$ cat config.mk
export PLATFORM = asap7
export DESIGN_NAME = param_dual_port_sram_flat
export DESIGN_NICKNAME = d
export VERILOG_FILES = /design/src/rtl/param_dual_port_sram_pkg.sv /design/src/rtl/param_dual_port_sram_if.sv /design/src/rtl/param_dual_port_sram_out_stage.sv /design/src/rtl/param_dual_port_sram.sv /design/src/flat_wrapper.sv
export SDC_FILE = /design/constraint.sdc
export NUM_CORES = 1
export LEC_CHECK = 0
export ABC_AREA = 1
export BUFFER_PORTS_ARGS = -buffer_cell BUFx3_ASAP7_75t_R
export CORE_UTILIZATION = 59
export CORNER = WC
export DETAILED_ROUTE_END_ITERATION = 10
export GPL_ROUTABILITY_DRIVEN = 0
export PLACE_DENSITY = 0.83
export SKIP_LAST_GASP = 1
export SYNTH_ARGS = -nofsm -noshare
export SYNTH_HDL_FRONTEND = slang
export SYNTH_SLANG_ARGS = --single-unit
$ cat constraint.sdc
# times in ps, capacitances in fF
create_clock -name clk -period 1510 [get_ports clk]
set_input_delay 151 -clock clk [delete_from_list [all_inputs] [get_ports clk]]
set_output_delay 151 -clock clk [all_outputs]
set_load 1 [all_outputs]
$ cat src/rtl/param_dual_port_sram_pkg.sv
// Shared types, mode constants and the byte-lane merge helper for the
// parametrised dual-port SRAM.
package dp_sram_pkg;

  typedef enum logic {
    INIT = 1'b0,
    RUN  = 1'b1
  } state_e;

  // Read-during-write behaviour seen by the opposite port.
  localparam int RDW_OLD = 0;
  localparam int RDW_NEW = 1;

  // Winner of a write-write overlap on the same lane.
  localparam int PRIO_A = 0;
  localparam int PRIO_B = 1;

  // Widest word the merge helper handles; instances cast into and out of it.
  localparam int MAX_DATA_W = 256;
  localparam int MAX_NB     = MAX_DATA_W / 8;

  // Replace the lanes of old_w selected by be with the lanes of new_w.
  function automatic logic [MAX_DATA_W-1:0] merge_lanes(
    input logic [MAX_DATA_W-1:0] old_w,
    input logic [MAX_DATA_W-1:0] new_w,
    input logic [MAX_NB-1:0]     be
  );
    logic [MAX_DATA_W-1:0] res;
    res = old_w;
    for (int i = 0; i < MAX_NB; i++) begin
      if (be[i]) res[8*i +: 8] = new_w[8*i +: 8];
    end
    return res;
  endfunction

endpackage

$ cat src/rtl/param_dual_port_sram_if.sv
// Bus bundle between two masters and the dual-port SRAM.
interface param_dual_port_sram_if #(
  parameter int DATA_W = 16,
  parameter int ADDR_W = 5
) ();
  localparam int NB = DATA_W / 8;

  logic              clear;
  logic              init_done;
  logic              en_a,      en_b;
  logic              we_a,      we_b;
  logic [NB-1:0]     byte_en_a, byte_en_b;
  logic [ADDR_W-1:0] addr_a,    addr_b;
  logic [DATA_W-1:0] din_a,     din_b;
  logic [DATA_W-1:0] dout_a,    dout_b;
  logic              valid_a,   valid_b;
  logic              collision;
  logic [15:0]       coll_cnt;

  modport master (
    output clear, en_a, en_b, we_a, we_b, byte_en_a, byte_en_b,
           addr_a, addr_b, din_a, din_b,
    input  init_done, dout_a, dout_b, valid_a, valid_b, collision, coll_cnt
  );

  modport slave (
    input  clear, en_a, en_b, we_a, we_b, byte_en_a, byte_en_b,
           addr_a, addr_b, din_a, din_b,
    output init_done, dout_a, dout_b, valid_a, valid_b, collision, coll_cnt
  );
endinterface

$ cat src/rtl/param_dual_port_sram_out_stage.sv
// Optional second read-pipeline stage for one port; a wire when OUT_REG=0.
module sram_out_stage #(
  parameter int DATA_W  = 16,
  parameter int OUT_REG = 0
) (
  input  logic              clk,
  input  logic              rst_n,
  input  logic              valid_i,
  input  logic [DATA_W-1:0] data_i,
  output logic              valid_o,
  output logic [DATA_W-1:0] data_o
);

  if (OUT_REG != 0) begin : g_reg
    logic              valid_q;
    logic [DATA_W-1:0] data_q;

    // Delay valid by one cycle; data only moves with a valid beat so it holds.
    always_ff @(posedge clk or negedge rst_n) begin
      if (!rst_n) begin
        valid_q <= 1'b0;
        data_q  <= '0;
      end else begin
        valid_q <= valid_i;
        if (valid_i) data_q <= data_i;
      end
    end

    assign valid_o = valid_q;
    assign data_o  = data_q;
  end else begin : g_pass
    logic unused_clk_rst;
    assign unused_clk_rst = clk ^ rst_n;
    assign valid_o        = valid_i;
    assign data_o         = data_i;
  end

endmodule

$ cat src/rtl/param_dual_port_sram.sv
// True dual-port SRAM with byte enables, collision resolution, a saturating
// collision counter and a post-reset / on-request clear sequencer.
module param_dual_port_sram
  import dp_sram_pkg::*;
#(
  parameter int DATA_W    = 16,
  parameter int ADDR_W    = 5,
  parameter int RDW_MODE  = RDW_OLD,
  parameter int OUT_REG   = 0,
  parameter int PORT_PRIO = PRIO_A
) (
  input logic                  clk,
  input logic                  rst_n,
  param_dual_port_sram_if.slave bus
);

  localparam int NB    = DATA_W / 8;
  localparam int DEPTH = 1 << ADDR_W;

  typedef logic [DATA_W-1:0] word_t;

  function automatic word_t merge(input word_t old_w, input word_t new_w,
                                  input logic [NB-1:0] be);
    return DATA_W'(merge_lanes(MAX_DATA_W'(old_w), MAX_DATA_W'(new_w), MAX_NB'(be)));
  endfunction

  word_t             mem [DEPTH];
  state_e            state_q, state_d;
  logic [ADDR_W-1:0] clr_ptr_q, clr_ptr_d;
  logic              accept, wr_a, rd_a, wr_b, rd_b, same_addr;
  logic              coll_d, coll_q;
  logic [15:0]       coll_cnt_d, coll_cnt_q;
  word_t             old_a, old_b, wdata_a, wdata_b, rdata_a, rdata_b;
  word_t             rd_data_a_q, rd_data_b_q;
  logic              rd_valid_a_q, rd_valid_b_q;

  // A clear request in RUN drops any access presented in the same cycle.
  assign accept    = (state_q == RUN) && !bus.clear;
  assign wr_a      = accept && bus.en_a && bus.we_a;
  assign rd_a      = accept && bus.en_a && !bus.we_a;
  assign wr_b      = accept && bus.en_b && bus.we_b;
  assign rd_b      = accept && bus.en_b && !bus.we_b;
  assign same_addr = (bus.addr_a == bus.addr_b);
  assign old_a     = mem[bus.addr_a];
  assign old_b     = mem[bus.addr_b];

  assign coll_d     = accept && bus.en_a && bus.en_b && same_addr && (bus.we_a || bus.we_b);
  assign coll_cnt_d = (coll_d && coll_cnt_q != 16'hFFFF) ? coll_cnt_q + 16'd1 : coll_cnt_q;

  // Next state: INIT walks the clear pointer across the array, RUN waits for clear.
  always_comb begin
    // NOTE: every variable gets a default at the top so no path infers a latch.
    state_d   = state_q;
    clr_ptr_d = clr_ptr_q;
    unique case (state_q)
      INIT: begin
        clr_ptr_d = clr_ptr_q + 1'b1;
        if (clr_ptr_q == ADDR_W'(DEPTH - 1)) state_d = RUN;
      end
      RUN: begin
        if (bus.clear) begin
          state_d   = INIT;
          clr_ptr_d = '0;
        end
      end
      default: state_d = INIT;
    endcase
  end

  // Write-data merge and read-data selection, including same-address cases.
  always_comb begin
    wdata_a = merge(old_a, bus.din_a, bus.byte_en_a);
    wdata_b = merge(old_b, bus.din_b, bus.byte_en_b);
    if (wr_a && wr_b && same_addr) begin
      // The winner's lanes are applied last so they override on overlap.
      if (PORT_PRIO == PRIO_B)
        wdata_a = merge(merge(old_a, bus.din_a, bus.byte_en_a), bus.din_b, bus.byte_en_b);
      else
        wdata_a = merge(merge(old_a, bus.din_b, bus.byte_en_b), bus.din_a, bus.byte_en_a);
      wdata_b = wdata_a;
    end
    rdata_a = old_a;
    rdata_b = old_b;
    if (RDW_MODE != RDW_OLD) begin
      if (wr_b && same_addr) rdata_a = wdata_b;
      if (wr_a && same_addr) rdata_b = wdata_a;
    end
  end

  // Storage array: zeroed word by word in INIT, otherwise written by both ports.
  // NOTE: the array has no reset; the INIT sequencer clears it so it can map to RAM.
  always_ff @(posedge clk) begin
    if (state_q == INIT) begin
      mem[clr_ptr_q] <= '0;
    end else begin
      if (wr_a) mem[bus.addr_a] <= wdata_a;
      if (wr_b) mem[bus.addr_b] <= wdata_b;
    end
  end

  // Control, collision and first read-stage registers.
  // NOTE: sequential state uses non-blocking assignments so every flop sees pre-edge values.
  always_ff @(posedge clk or negedge rst_n) begin
    if (!rst_n) begin
      state_q      <= INIT;
      clr_ptr_q    <= '0;
      coll_q       <= 1'b0;
      coll_cnt_q   <= '0;
      rd_valid_a_q <= 1'b0;
      rd_valid_b_q <= 1'b0;
      rd_data_a_q  <= '0;
      rd_data_b_q  <= '0;
    end else begin
      state_q      <= state_d;
      clr_ptr_q    <= clr_ptr_d;
      coll_q       <= coll_d;
      coll_cnt_q   <= coll_cnt_d;
      rd_valid_a_q <= rd_a;
      rd_valid_b_q <= rd_b;
      if (rd_a) rd_data_a_q <= rdata_a;
      if (rd_b) rd_data_b_q <= rdata_b;
    end
  end

  sram_out_stage #(.DATA_W(DATA_W), .OUT_REG(OUT_REG)) u_out_a (
    .clk(clk), .rst_n(rst_n), .valid_i(rd_valid_a_q), .data_i(rd_data_a_q),
    .valid_o(bus.valid_a), .data_o(bus.dout_a)
  );

  sram_out_stage #(.DATA_W(DATA_W), .OUT_REG(OUT_REG)) u_out_b (
    .clk(clk), .rst_n(rst_n), .valid_i(rd_valid_b_q), .data_i(rd_data_b_q),
    .valid_o(bus.valid_b), .data_o(bus.dout_b)
  );

  assign bus.init_done = (state_q == RUN);
  assign bus.collision = coll_q;
  assign bus.coll_cnt  = coll_cnt_q;

endmodule

$ cat src/flat_wrapper.sv
// flat-port wrapper written by rule: the top's interface ports become plain ports
module param_dual_port_sram_flat import dp_sram_pkg::*;
#(
  parameter int DATA_W    = 16,
  parameter int ADDR_W    = 5,
  parameter int RDW_MODE  = RDW_OLD,
  parameter int OUT_REG   = 0,
  parameter int PORT_PRIO = PRIO_A
)
  (clk, rst_n, bus_clear, bus_en_a, bus_en_b, bus_we_a, bus_we_b, bus_byte_en_a, bus_byte_en_b, bus_addr_a, bus_addr_b, bus_din_a, bus_din_b, bus_init_done, bus_dout_a, bus_dout_b, bus_valid_a, bus_valid_b, bus_collision, bus_coll_cnt);
  param_dual_port_sram_if #(.DATA_W(DATA_W), .ADDR_W(ADDR_W)) bus_i ();
  input logic clk;
  input logic rst_n;
  input wire logic [$bits(bus_i.clear)-1:0] bus_clear;
  input wire logic [$bits(bus_i.en_a)-1:0] bus_en_a;
  input wire logic [$bits(bus_i.en_b)-1:0] bus_en_b;
  input wire logic [$bits(bus_i.we_a)-1:0] bus_we_a;
  input wire logic [$bits(bus_i.we_b)-1:0] bus_we_b;
  input wire logic [$bits(bus_i.byte_en_a)-1:0] bus_byte_en_a;
  input wire logic [$bits(bus_i.byte_en_b)-1:0] bus_byte_en_b;
  input wire logic [$bits(bus_i.addr_a)-1:0] bus_addr_a;
  input wire logic [$bits(bus_i.addr_b)-1:0] bus_addr_b;
  input wire logic [$bits(bus_i.din_a)-1:0] bus_din_a;
  input wire logic [$bits(bus_i.din_b)-1:0] bus_din_b;
  output wire logic [$bits(bus_i.init_done)-1:0] bus_init_done;
  output wire logic [$bits(bus_i.dout_a)-1:0] bus_dout_a;
  output wire logic [$bits(bus_i.dout_b)-1:0] bus_dout_b;
  output wire logic [$bits(bus_i.valid_a)-1:0] bus_valid_a;
  output wire logic [$bits(bus_i.valid_b)-1:0] bus_valid_b;
  output wire logic [$bits(bus_i.collision)-1:0] bus_collision;
  output wire logic [$bits(bus_i.coll_cnt)-1:0] bus_coll_cnt;
  assign bus_i.clear = bus_clear;
  assign bus_i.en_a = bus_en_a;
  assign bus_i.en_b = bus_en_b;
  assign bus_i.we_a = bus_we_a;
  assign bus_i.we_b = bus_we_b;
  assign bus_i.byte_en_a = bus_byte_en_a;
  assign bus_i.byte_en_b = bus_byte_en_b;
  assign bus_i.addr_a = bus_addr_a;
  assign bus_i.addr_b = bus_addr_b;
  assign bus_i.din_a = bus_din_a;
  assign bus_i.din_b = bus_din_b;
  assign bus_init_done = bus_i.init_done;
  assign bus_dout_a = bus_i.dout_a;
  assign bus_dout_b = bus_i.dout_b;
  assign bus_valid_a = bus_i.valid_a;
  assign bus_valid_b = bus_i.valid_b;
  assign bus_collision = bus_i.collision;
  assign bus_coll_cnt = bus_i.coll_cnt;
  param_dual_port_sram #(.DATA_W(DATA_W), .ADDR_W(ADDR_W), .RDW_MODE(RDW_MODE), .OUT_REG(OUT_REG), .PORT_PRIO(PORT_PRIO)) u_core (.clk(clk), .rst_n(rst_n), .bus(bus_i));
endmodule
Yosys cells after proc, flatten, opt, wreduce, memory -nomap -nowiden
Memory sizes are Yosys's and may differ from the RTL's.
Cells that the tools add are included.
{ "classes": {"addsub": 2, "eq_ne": 4, "n_mux": 25, "bitwise": 1, "n_reduce_logical": 18} }
{ "op_table": {"columns": ["operator", "n"], "rows": [
  ["$mux 8", 8],
  ["$mux 16", 3],
  ["$add 16x1->16 const B", 1],
  ["$ne 16x16->1 const B", 1],
  ["$reduce_or 16->1", 1],
  ["$logic_and 1x1->1", 13],
  ["$mux 1", 10],
  ["$mux 5", 2],
  ["$pmux 5 s2", 1],
  ["$add 5x1->5 const B", 1],
  ["$eq 5x5->1", 1],
  ["$eq 5x5->1 const B", 1],
  ["$logic_not 1->1", 3],
  ["$ne 2x2->1 const B", 1],
  ["$pmux 1 s2", 1],
  ["$logic_or 1x1->1", 1],
  ["$not 1->1", 1]
]} }
{ "totals": {"ff_bits": 57, "ram_bits": 512, "output_inout_bits": 52, "mem_count": 1} }
{ "mem_list": {"columns": ["name", "depth", "width", "read_ports", "rd_clocked_by_memory_dff", "write_ports", "line", "source"], "rows": [
  ["u_core.mem", 32, 16, 2, 0, 2, "param_dual_port_sram.sv:27", "word_t mem [DEPTH];"]
]} }

Logic depth before layout (Yosys ltp)
Gate-level depths: netlist of run 1.
{ "logic_depth": {"ltp_word": 9, "mapped_depth": 15, "depth_no_buf": 12} }

Modules after synthesis
A second synthesis of run 1 with hierarchy kept.
{ "hier_totals": {"hier_cells": 5275, "area_unflattened_um2": 621.050} }
{ "modules_own_cells": {"columns": ["module", "n_inst", "cells_per_inst", "area_each_um2", "seq_area_each_um2"], "rows": [
  ["param_dual_port_sram", 1, 5241, 618.571, 170.907],
  ["sram_out_stage", 2, 17, 1.239, 0.000]
]} }

Least setup slack after synthesis of run 1
No wires, ideal clock.
{ "synth_path": {"path_type": "input to register", "from": "input port bus_addr_a[0]", "to": "memory u_core.mem[28][12] (netlist name)", "setup_time_ps": 29.5, "t_arrival_ps": 566.5, "path_slack_ps": 914.1, "stages": 14, "cell_sequence": "BUFx6f > BUFx6f > BUFx3 > AND2x2 > AOI211x1 > OAI21x1 > AOI21x1 > OAI21x1 > AOI21x1 > AOI21x1 > OAI21x1 > BUFx6f > NOR2x1 > NOR2x2"} }
{ "synth_lines": {"columns": ["element", "line", "source"], "rows": [
  ["start: declaration", "flat_wrapper.sv:21", "input wire logic [$bits(bus_i.addr_a)-1:0] bus_addr_a;"],
  ["end: declaration", "param_dual_port_sram.sv:27", null]
]} }

==> results of run 1 <==
power breakdown:
group / switching [uW] / internal, uW
Sequential: 137 / 619
Clock: 138 / 161
Combinational: 468 / 295
metrics by stage:
stage	hold WS [ps]	std cells
2_1_floorplan	78.5	5394
3_3_place_gp	81.9	5477
3_5_place_dp	83.3	5477
4_1_cts	33.6	5540
5_1_grt	35.5	5540
6_report	34.1	5540
logic make-up after synthesis:
group | Yosys count
buf+inv | 881
xor+xnor | 12
compound gates | 1636
flops | 569
other cells | 1
simple gates | 2239
layer usage:
metal	wire length [um]	GRT usage	part of all wire
M2	5080	0.366	0.29
M3	8870	0.362	0.51
M4	2950	0.0514	0.17
M5	577	0.0359	0.033
M6	14	0	0.00080
M7	14	0.00132	0.00080
flip-flops by register name (all words and copies together) (netlist names):
signal / flops
u_core.rd_data_b_q: 16
u_core.bus.init_done: 1
u_core.bus.coll_cnt: 16
u_core.rd_valid_a_q: 1
u_core.bus.collision: 1
u_core.rd_data_a_q: 16
u_core.mem: 512
u_core.rd_valid_b_q: 1
u_core.clr_ptr_q: 5
cells in the final DEF, fill, tap and decap left out, types with 57 or more instances in the layout:
master,Yosys,routed
AOI211x1,81,81
TIEHIx1,1,57
DFFASRHQNx1,57,57
OAI21x1,430,430
OAI22x1,134,134
AOI21x1,682,682
BUFx2,71,111
NAND2x1,1300,1300
INVx1,382,380
DFFHQNx1,512,512
AO21x1,172,164
BUFx3,212,124
NOR2x1,642,642
AND2x2,162,162
AND3x1,74,74
AOI22x1,98,98
area by class of cell:
| type | instances | area [um^2] | area share |
|---|---|---|---|
| inverters | 411 | 19.0 | 0.0299 |
| flip-flops and latches | 569 | 171 | 0.269 |
| repair buffers | 250 | 21.1 | 0.0332 |
| clock buffers | 51 | 14.4 | 0.0226 |
| clock inverters | 12 | 2.26 | 0.00355 |
| tie cells | 57 | 2.49 | 0.00392 |
| well taps | 303 | 8.84 | 0.0139 |
| multi-input cells | 3887 | 397 | 0.624 |
path summary, 6_finish.rpt:
check	endpoint	depth (start not counted)	startpoint	slack, ps
max reg2reg	u_core.mem[16][7]	10	u_core.bus.init_done	624
min reg2reg	u_core.rd_data_a_q[1]	1	u_core.rd_data_a_q[1]	82
min	u_core.bus.coll_cnt[15]	1	rst_n	34
max	u_core.mem[30][13]	14	bus_addr_a[1]	504
max in group asynchronous	u_core.rd_data_b_q[10]	2	rst_n	1301
min in group clk	u_core.clr_ptr_q[3]	3	bus_clear	67
==> results.json, run 1 <==
{
  "die_area_um2": 1210,
  "async_flop_share": 0.100,
  "max_clock_freq_mhz": 994,
  "dieHeight_um": 34.8,
  "fp-row-count": 121,
  "clk_pin_slew_ps": 25,
  "cts_buffer_depth": 3,
  "core_um2": 1070,
  "drt-initial-drc-count": 865,
  "cts_htree_levels": 2,
  "nNetsFinal": 5264,
  "synth_fa_ha_area_frac": 0,
  "status": "finished clean",
  "worst_path_max_delay_cell": "BUFx2",
  "crit_chain": "BUFx8 > INVx11 > BUFx3 > OAI21x1 > NOR2x1 > OAI21x1 > AOI21x1 > OAI21x1 > AOI21x1 > AOI21x1 > OAI21x1 > BUFx2 > NOR2x1 > OAI21x1",
  "cp_top_family": "buffers and inverters",
  "postPlaceCellArea_um2": 620,
  "critPathBufInv": 4,
  "synth_most_common_cell": "NAND2x1",
  "synthXorXnorAreaFrac": 0.00303,
  "crit_fanout": 88,
  "grt_pass1_vias": 41365,
  "design_area_um2": 636,
  "root_buffer": "BUFx8",
  "seq_area_frac_synth": 0.269,
  "cap_violations": 0,
  "synth_top_area_frac": 0.235,
  "syn_inst": 5338,
  "min_period_ps": 1006,
  "cellLeakagePower_uw": 6.76,
  "synth_top_flop_cell": "DFFHQNx1",
  "max_stage_delay_ps": 144,
  "cts.sinks": 569,
  "postCtsHoldBufs": 0,
  "numCtsBuffers": 35,
  "tightest_slew_ps": 278,
  "synth_comb_area_leader": "simple AND/OR/NAND/NOR gates",
  "rsz0062_at_grt": "false",
  "critPathKind": "in2reg",
  "post-cts-setup-buffers": 0,
  "setup_ws_ps": 504,
  "power_uw": 1830,
  "endpoint_kind": "flop",
  "hp-class": "in2async",
  "pre_cts_ws_ps": 434,
  "start_kind": "input port",
  "synthTopCellsByArea": "DFFHQNx1 (23%), NAND2x1 (18%), AOI21x1 (13%), NOR2x1 (8.8%), OAI21x1 (7.9%)",
  "hpwlAfterDp_um": 11700,
  "relSlewSlack": 0.131,
  "grt_max_degree": 113,
  "dr.pass1.iters": 4,
  "ir_drop_v": 0.00225,
  "synth_area_um2": 636,
  "fin_tns_setup_ps": 0,
  "synthTopCellsByCount": "NAND2x1 (1300), AOI21x1 (682), NOR2x1 (642)",
  "start_util": 0.594,
  "die_w_um": 34.8,
  "wl_per_cell_um": 3.16,
  "antenna_left": 0,
  "ios": 105,
  "ys_seq_elements": 569,
  "route.detailed.drc": 0,
  "clock_latency_ps": 140,
  "yosys_warnings": 1,
  "drive_above_1_share": 0.111,
  "vias": 47892,
  "arrival_ps": 1113,
  "nFillCells": 5557,
  "ys_types": 41,
  "final_util": 0.594,
  "finalHoldViolations": 0,
  "slew_viol_final": 0,
  "grt-ovfl-total": 0,
  "drt-total-wl_um": 17500,
  "vias_per_cell": 8.64,
  "syn_to_final_growth_pct": 0.101,
  "synth_compound_area_frac": 0.311,
  "p_per_area_nw_per_um2": 2870,
  "finClkSkew_ps": 13.7,
  "cts_tree": "built",
  "fin_crit_sh": 0.666,
  "crit_top_cell": "OAI21x1",
  "portBuffers": 104,
  "setup_violations": 0,
  "syn_area_per_cell_um2": 0.119,
  "required_ps": 1617,
  "cts_resized": 0,
  "synth-simple-area-share": 0.311,
  "grt_pass1_wl_um": 25200,
  "yosysTopAreaCell": "DFFHQNx1",
  "grt_util_all_layers": 0.168,
  "antenna_cells": 0
}
Note: power is estimated with default switching activity, not from simulation.
==> run 2: changes to the inputs <==
--- a/config.mk
+++ b/config.mk
@@ -7,11 +7,11 @@
 export LEC_CHECK = 0
 export ABC_AREA = 1
 export BUFFER_PORTS_ARGS = -buffer_cell BUFx3_ASAP7_75t_R
-export CORE_UTILIZATION = 59
+export CORE_UTILIZATION = 58
 export CORNER = WC
 export DETAILED_ROUTE_END_ITERATION = 10
 export GPL_ROUTABILITY_DRIVEN = 0
-export PLACE_DENSITY = 0.83
+export PLACE_DENSITY = 0.85
 export SKIP_LAST_GASP = 1
 export SYNTH_ARGS = -nofsm -noshare
 export SYNTH_HDL_FRONTEND = slang
==> constraint.sdc (replaced) <==
# times in ps, capacitances in fF
create_clock -name clk -period 845 [get_ports clk]
set_input_delay 84.5 -clock clk [delete_from_list [all_inputs] [get_ports clk]]
set_output_delay 84.5 -clock clk [all_outputs]
set_load 1 [all_outputs]
==> results.json, run 2 (synthesized netlist as in run 1, its figures left out) <==
{
  "status": "finished clean",
  "nFillCells": 5415,
  "p_sw_frac": 0.407,
  "hp-class": "in2reg",
  "start_kind": "flop",
  "cap_violations": 0,
  "fp-row-count": 122,
  "dr.pass1.iters": 4,
  "fin_tns_setup_ps": 0,
  "min_period_ps": 740,
  "pre_cts_ws_ps": 96.5,
  "setup_violations": 0,
  "nNetsFinal": 5363,
  "route.detailed.drc": 0,
  "drt-total-wl_um": 16900,
  "mostFrequentLayoutCell": "NAND2x1",
  "clock_latency_ps": 140,
  "wl_per_cell_um": 3.00,
  "cts_buffer_depth": 3,
  "grt_pass1_vias": 42320,
  "crit_chain": "NOR2x2 > AND3x4 > NOR2x1 > AOI21x1 > AO21x1 > NOR2x1 > NAND2x1 > NAND2x2 > INVx1 > NAND2x1 > NAND3x1",
  "worst_path_max_delay_cell": "DFFASRHQNx1",
  "tightest_slew_ps": 274,
  "clk_pin_slew_ps": 23,
  "setup_ws_ps": 105,
  "finalHoldViolations": 0,
  "syn_to_final_growth_pct": 1.52,
  "die_w_um": 35.1,
  "portBuffers": 104,
  "antenna_cells": 0,
  "rsz0062_at_grt": "false",
  "holdPathStages": 4,
  "fin_crit_sh": 0.875,
  "grt_pass1_wl_um": 24800,
  "critPathKind": "reg2reg",
  "numCtsBuffers": 34,
  "power_uw": 3230,
  "placed_cells": 5577,
  "post-cts-setup-buffers": 0,
  "hpwlAfterDp_um": 12100,
  "crit_fanout": 16,
  "max_clock_freq_mhz": 1350,
  "ir_drop_v": 0.00223,
  "grt-ovfl-total": 0,
  "slew_viol_final": 0,
  "final_cell_count_no_fill": 5641,
  "p_per_area_nw_per_um2": 5010,
  "max_stage_delay_ps": 123,
  "arrival_ps": 848,
  "grt_max_degree": 89,
  "seq_power_share": 0.420,
  "root_buffer": "BUFx8",
  "p_comb_frac": 0.428,
  "grt_util_all_layers": 0.162,
  "r2r_cells": 11,
  "cts.sinks": 569,
  "largest_reg_flops": 512,
  "drive_above_1_share": 0.125,
  "antenna_left": 0,
  "relSlewSlack": 0.145,
  "mostFrequentLayoutCells": "NAND2x1 (1300), AOI21x1 (682), NOR2x1 (642), DFFHQNx1 (512), OAI21x1 (430)",
  "vias_per_cell": 8.47,
  "p_sw_uw": 1310,
  "internal_power_uw": 1910,
  "start_util": 0.584,
  "dieHeight_um": 35.1,
  "endpoint_kind": "flop",
  "cts_htree_levels": 2,
  "die_area_um2": 1230,
  "clock_power_share": 0.152,
  "finClkSkew_ps": 17.1,
  "core_um2": 1090,
  "vias": 47787,
  "drt-initial-drc-count": 926,
  "cellLeakagePower_uw": 7.02,
  "regMostFlops": "u_core.mem",
  "required_ps": 953,
  "cts_resized": 0,
  "cts_tree": "built",
  "ios": 105
}
run 2: cell count changes in the layout (fill, tap and decap cells not counted), sizes merged:
cell     previous run  this run
INV               418       415
BUF               301       406
CKINVDC             5         1
run 2: what timing repair did:
item                       4_1_cts  5_1_grt
hold buffers                     3        0
setup endpoints to repair        0        0
hold endpoints to repair        31        0
run 2: layout make-up:
class	count	area [um^2]	area share
Tie cell	57	2.49	0.00386
Sequential cell	569	171	0.265
Multi-Input combinational cell	3887	397	0.615
Clock inverter	5	0.685	0.00106
Clock buffer	56	13.6	0.0211
Tap cell	306	8.92	0.0138
Inverter	411	19.1	0.0295
Timing Repair Buffer	350	32.5	0.0503
run 2: routing by layer:
metal	up-vias	routed length, um	track usage
M7	-	12	0.00126
M6	2	21	0.00116
M5	12	607	0.0364
M4	507	2850	0.0480
M3	4360	8560	0.351
M2	25777	4860	0.349
M1	17129	-	-
run 2: path summary, 6_finish.rpt:
kind | start | slack [ps] | endpoint
min reg2reg | u_core.bus.coll_cnt[15] | 82 | u_core.bus.coll_cnt[15]
max | u_core.bus.init_done | 105 | u_core.mem[16][0]
max reg2reg | u_core.bus.init_done | 105 | u_core.mem[16][0]
max in group asynchronous | rst_n | 757 | u_core.clr_ptr_q[4]
min in group asynchronous | rst_n | 27 | u_core.rd_data_b_q[9]
min | bus_clear | 24 | u_core.clr_ptr_q[3]
run 2: per-stage QoR:
stage                     utilization  hold WS [ps]  area, um^2
after floorplan                     -          56.3         638
after global placement          0.579          80.0         631
after detailed placement        0.579          81.7         631
after CTS                       0.593          19.6         645
after global routing            0.593          16.7         645
final                           0.593          24.2         645
run 2: power by group through the flow:
stage | clock network (uW) | registers [uW] | logic [uW]
after floorplan | 0 | 1340 | 1220
after global placement | 0 | 1370 | 1340
after detailed placement | 0 | 1370 | 1360
after CTS | 488 | 1350 | 1370
after global routing | 506 | 1370 | 1440
final | 492 | 1360 | 1380
run 2: critical path: cells and delay by family (launching register included):
kind            cells  cell delay (ps)
simple gates        8              434
flops               1              123
compound gates      2               70
buf+inv             1               81
==> run 3: changes to the inputs <==
--- a/config.mk
+++ b/config.mk
@@ -7,11 +7,11 @@
 export LEC_CHECK = 0
 export ABC_AREA = 1
 export BUFFER_PORTS_ARGS = -buffer_cell BUFx3_ASAP7_75t_R
-export CORE_UTILIZATION = 58
+export CORE_UTILIZATION = 59
 export CORNER = WC
 export DETAILED_ROUTE_END_ITERATION = 10
 export GPL_ROUTABILITY_DRIVEN = 0
-export PLACE_DENSITY = 0.85
+export PLACE_DENSITY = 0.83
 export SKIP_LAST_GASP = 1
 export SYNTH_ARGS = -nofsm -noshare
 export SYNTH_HDL_FRONTEND = slang
==> constraint.sdc (replaced) <==
# times in ps, capacitances in fF
create_clock -name clk -period 740 [get_ports clk]
set_input_delay 74 -clock clk [delete_from_list [all_inputs] [get_ports clk]]
set_output_delay 74 -clock clk [all_outputs]
set_load 1 [all_outputs]
==> results.json, run 3 (synthesized netlist as in run 1, its figures left out) <==
{
  "grt-ovfl-total": 0,
  "route.detailed.drc": 0,
  "post-cts-setup-buffers": 0,
  "cap_violations": 0,
  "dieHeight_um": 34.8,
  "critPathLaunch": "u_core.bus.init_done",
  "mostFrequentLayoutCells": "NAND2x1 (1300), AOI21x1 (682), NOR2x1 (642), DFFHQNx1 (512), OAI21x1 (430)",
  "setup_violations": 0,
  "dr.pass1.iters": 5,
  "max_stage_delay_ps": 121,
  "worst_path_max_delay_cell": "DFFASRHQNx1",
  "rr_endpoint": "u_core.mem[16][0]",
  "mostFrequentLayoutCell": "NAND2x1",
  "largest_reg_flops": 512,
  "top_layer_used": "M6",
  "ir_drop_v": 0.00514,
  "crit_chain": "NOR2x2 > AND3x4 > INVx3 > OA21x2 > INVx1 > NOR2x1 > BUFx3 > NAND2x1 > NAND2x2 > INVx1 > NAND2x1 > NAND3x1",
  "core_um2": 1070,
  "grt_pass1_vias": 41760,
  "slew_viol_final": 0,
  "drive_above_1_share": 0.131,
  "cp_top_family": "simple AND/OR/NAND/NOR gates",
  "start_util": 0.594,
  "design_area_um2": 650,
  "portBuffers": 104,
  "arrival_ps": 804,
  "wl_per_cell_um": 3.02,
  "clk_pin_slew_ps": 24,
  "relSlewSlack": 0.213,
  "required_ps": 847,
  "placed_cells": 5608,
  "status": "finished clean",
  "grt_max_degree": 54,
  "r2r_cells": 12,
  "m3_length_um": 8740,
  "tightest_slew_ps": 252,
  "drt-total-wl_um": 17100,
  "grt_pass1_wl_um": 25000,
  "antenna_left": 0,
  "fin_tns_setup_ps": 0,
  "numCtsBuffers": 35,
  "root_buffer": "BUFx8",
  "cellLeakagePower_uw": 7.18,
  "endpoint_kind": "flop",
  "m2Wirelength_um": 5120,
  "drt-initial-drc-count": 811,
  "max_clock_freq_mhz": 1430,
  "wl_m4_um": 2670,
  "cts_htree_levels": 2,
  "fp-row-count": 121,
  "rsz0062_at_grt": "false",
  "start_kind": "flop",
  "timing.rr.start": "u_core.bus.init_done",
  "p_per_area_nw_per_um2": 5730,
  "cts.sinks": 569,
  "cts_resized": 0,
  "crit_fanout": 16,
  "postPlaceCellArea_um2": 635,
  "fin_crit_sh": 0.942,
  "ios": 105,
  "cts_tree": "built",
  "cts_buffer_depth": 3,
  "grt_util_all_layers": 0.165,
  "regMostFlops": "u_core.mem",
  "postCtsHoldBufs": 3,
  "vias": 47792,
  "critPathBufInv": 4,
  "clock_latency_ps": 140,
  "vias_per_cell": 8.42,
  "hp-class": "in2async",
  "critPathKind": "reg2reg",
  "min_period_ps": 697,
  "nNetsFinal": 5398,
  "die_w_um": 34.8,
  "die_area_um2": 1210,
  "hpwlAfterDp_um": 12200,
  "reg2reg_setup_slack_ps": 43,
  "syn_to_final_growth_pct": 2.25,
  "final_cell_count_no_fill": 5673,
  "crit_cells": 12,
  "antenna_cells": 0,
  "cp-endpoint": "u_core.mem[16][0]",
  "finClkSkew_ps": 13.6,
  "finalHoldViolations": 0
}
==> run 3: cell count changes in the layout (fill, tap and decap cells not counted), sizes merged <==
cell	previous run	this run
BUF	406	442
CKINVDC	1	0
==> run 3: how the worst min path moves through the flow <==
| stage | startpoint | end | slack [ps] |
|---|---|---|---|
| 5_1_grt | bus_clear | u_core.bus.init_done | 5 |
| 4_1_cts | rst_n | u_core.rd_data_a_q[9] | 3 |
| 3_3_place_gp | u_core.bus.coll_cnt[15] | u_core.bus.coll_cnt[15] | 82 |
| 6_report | rst_n | u_core.rd_data_a_q[9] | 4 |
| 3_5_place_dp | u_core.rd_data_a_q[5] | u_core.rd_data_a_q[5] | 84 |
| 2_1_floorplan | rst_n | u_core.bus.coll_cnt[0] | 46 |
==> run 3: layer usage <==
metal | vias up | global-route usage
M1 | 17199 | -
M2 | 25837 | 0.359
M3 | 4285 | 0.359
M4 | 467 | 0.0474
M5 | 4 | 0.0346
M6 | 0 | 0
M7 | - | 0
==> run 3: layout make-up <==
cell class | instances | area (um^2)
timing repair buffer | 384 | 36.3
tap | 303 | 8.84
fill | 5431 | 421
multi-input combinational | 3887 | 397
clock inverter | 4 | 0.365
inverter | 411 | 19.0
tie | 57 | 2.49
sequential | 569 | 171
clock buffer | 58 | 14.8
==> run 3: stage by stage <==
step	setup slack, ps	hold slack [ps]	power, uW	utilization
4_1_cts	52.1	2.56	3700	0.607
6_report	43.1	4.05	3720	0.607
5_1_grt	21.5	4.81	3830	0.607
3_5_place_dp	32.0	83.5	3120	0.593
3_3_place_gp	33.9	81.8	3090	0.593
2_1_floorplan	178	45.8	2930	-
==> run 3: worst register-to-register path, stage by stage, from the launching register on <==
cell         delay [ps]
DFFASRHQNx1         121
NOR2x2               45
AND3x4               57
INVx3                24
OA21x2               45
INVx1                22
NOR2x1               20
BUFx3                54
NAND2x1              62
NAND2x2              72
INVx1                84
NAND2x1              30
NAND3x1              31
==> run 3: where the power goes <==
group / leakage [uW] / switching (uW) / internal [uW]
Clock: 0.321 / 269 / 328
Combinational: 5.24 / 957 / 619
Sequential: 1.61 / 279 / 1260
Total: 7.18 / 1500 / 2210
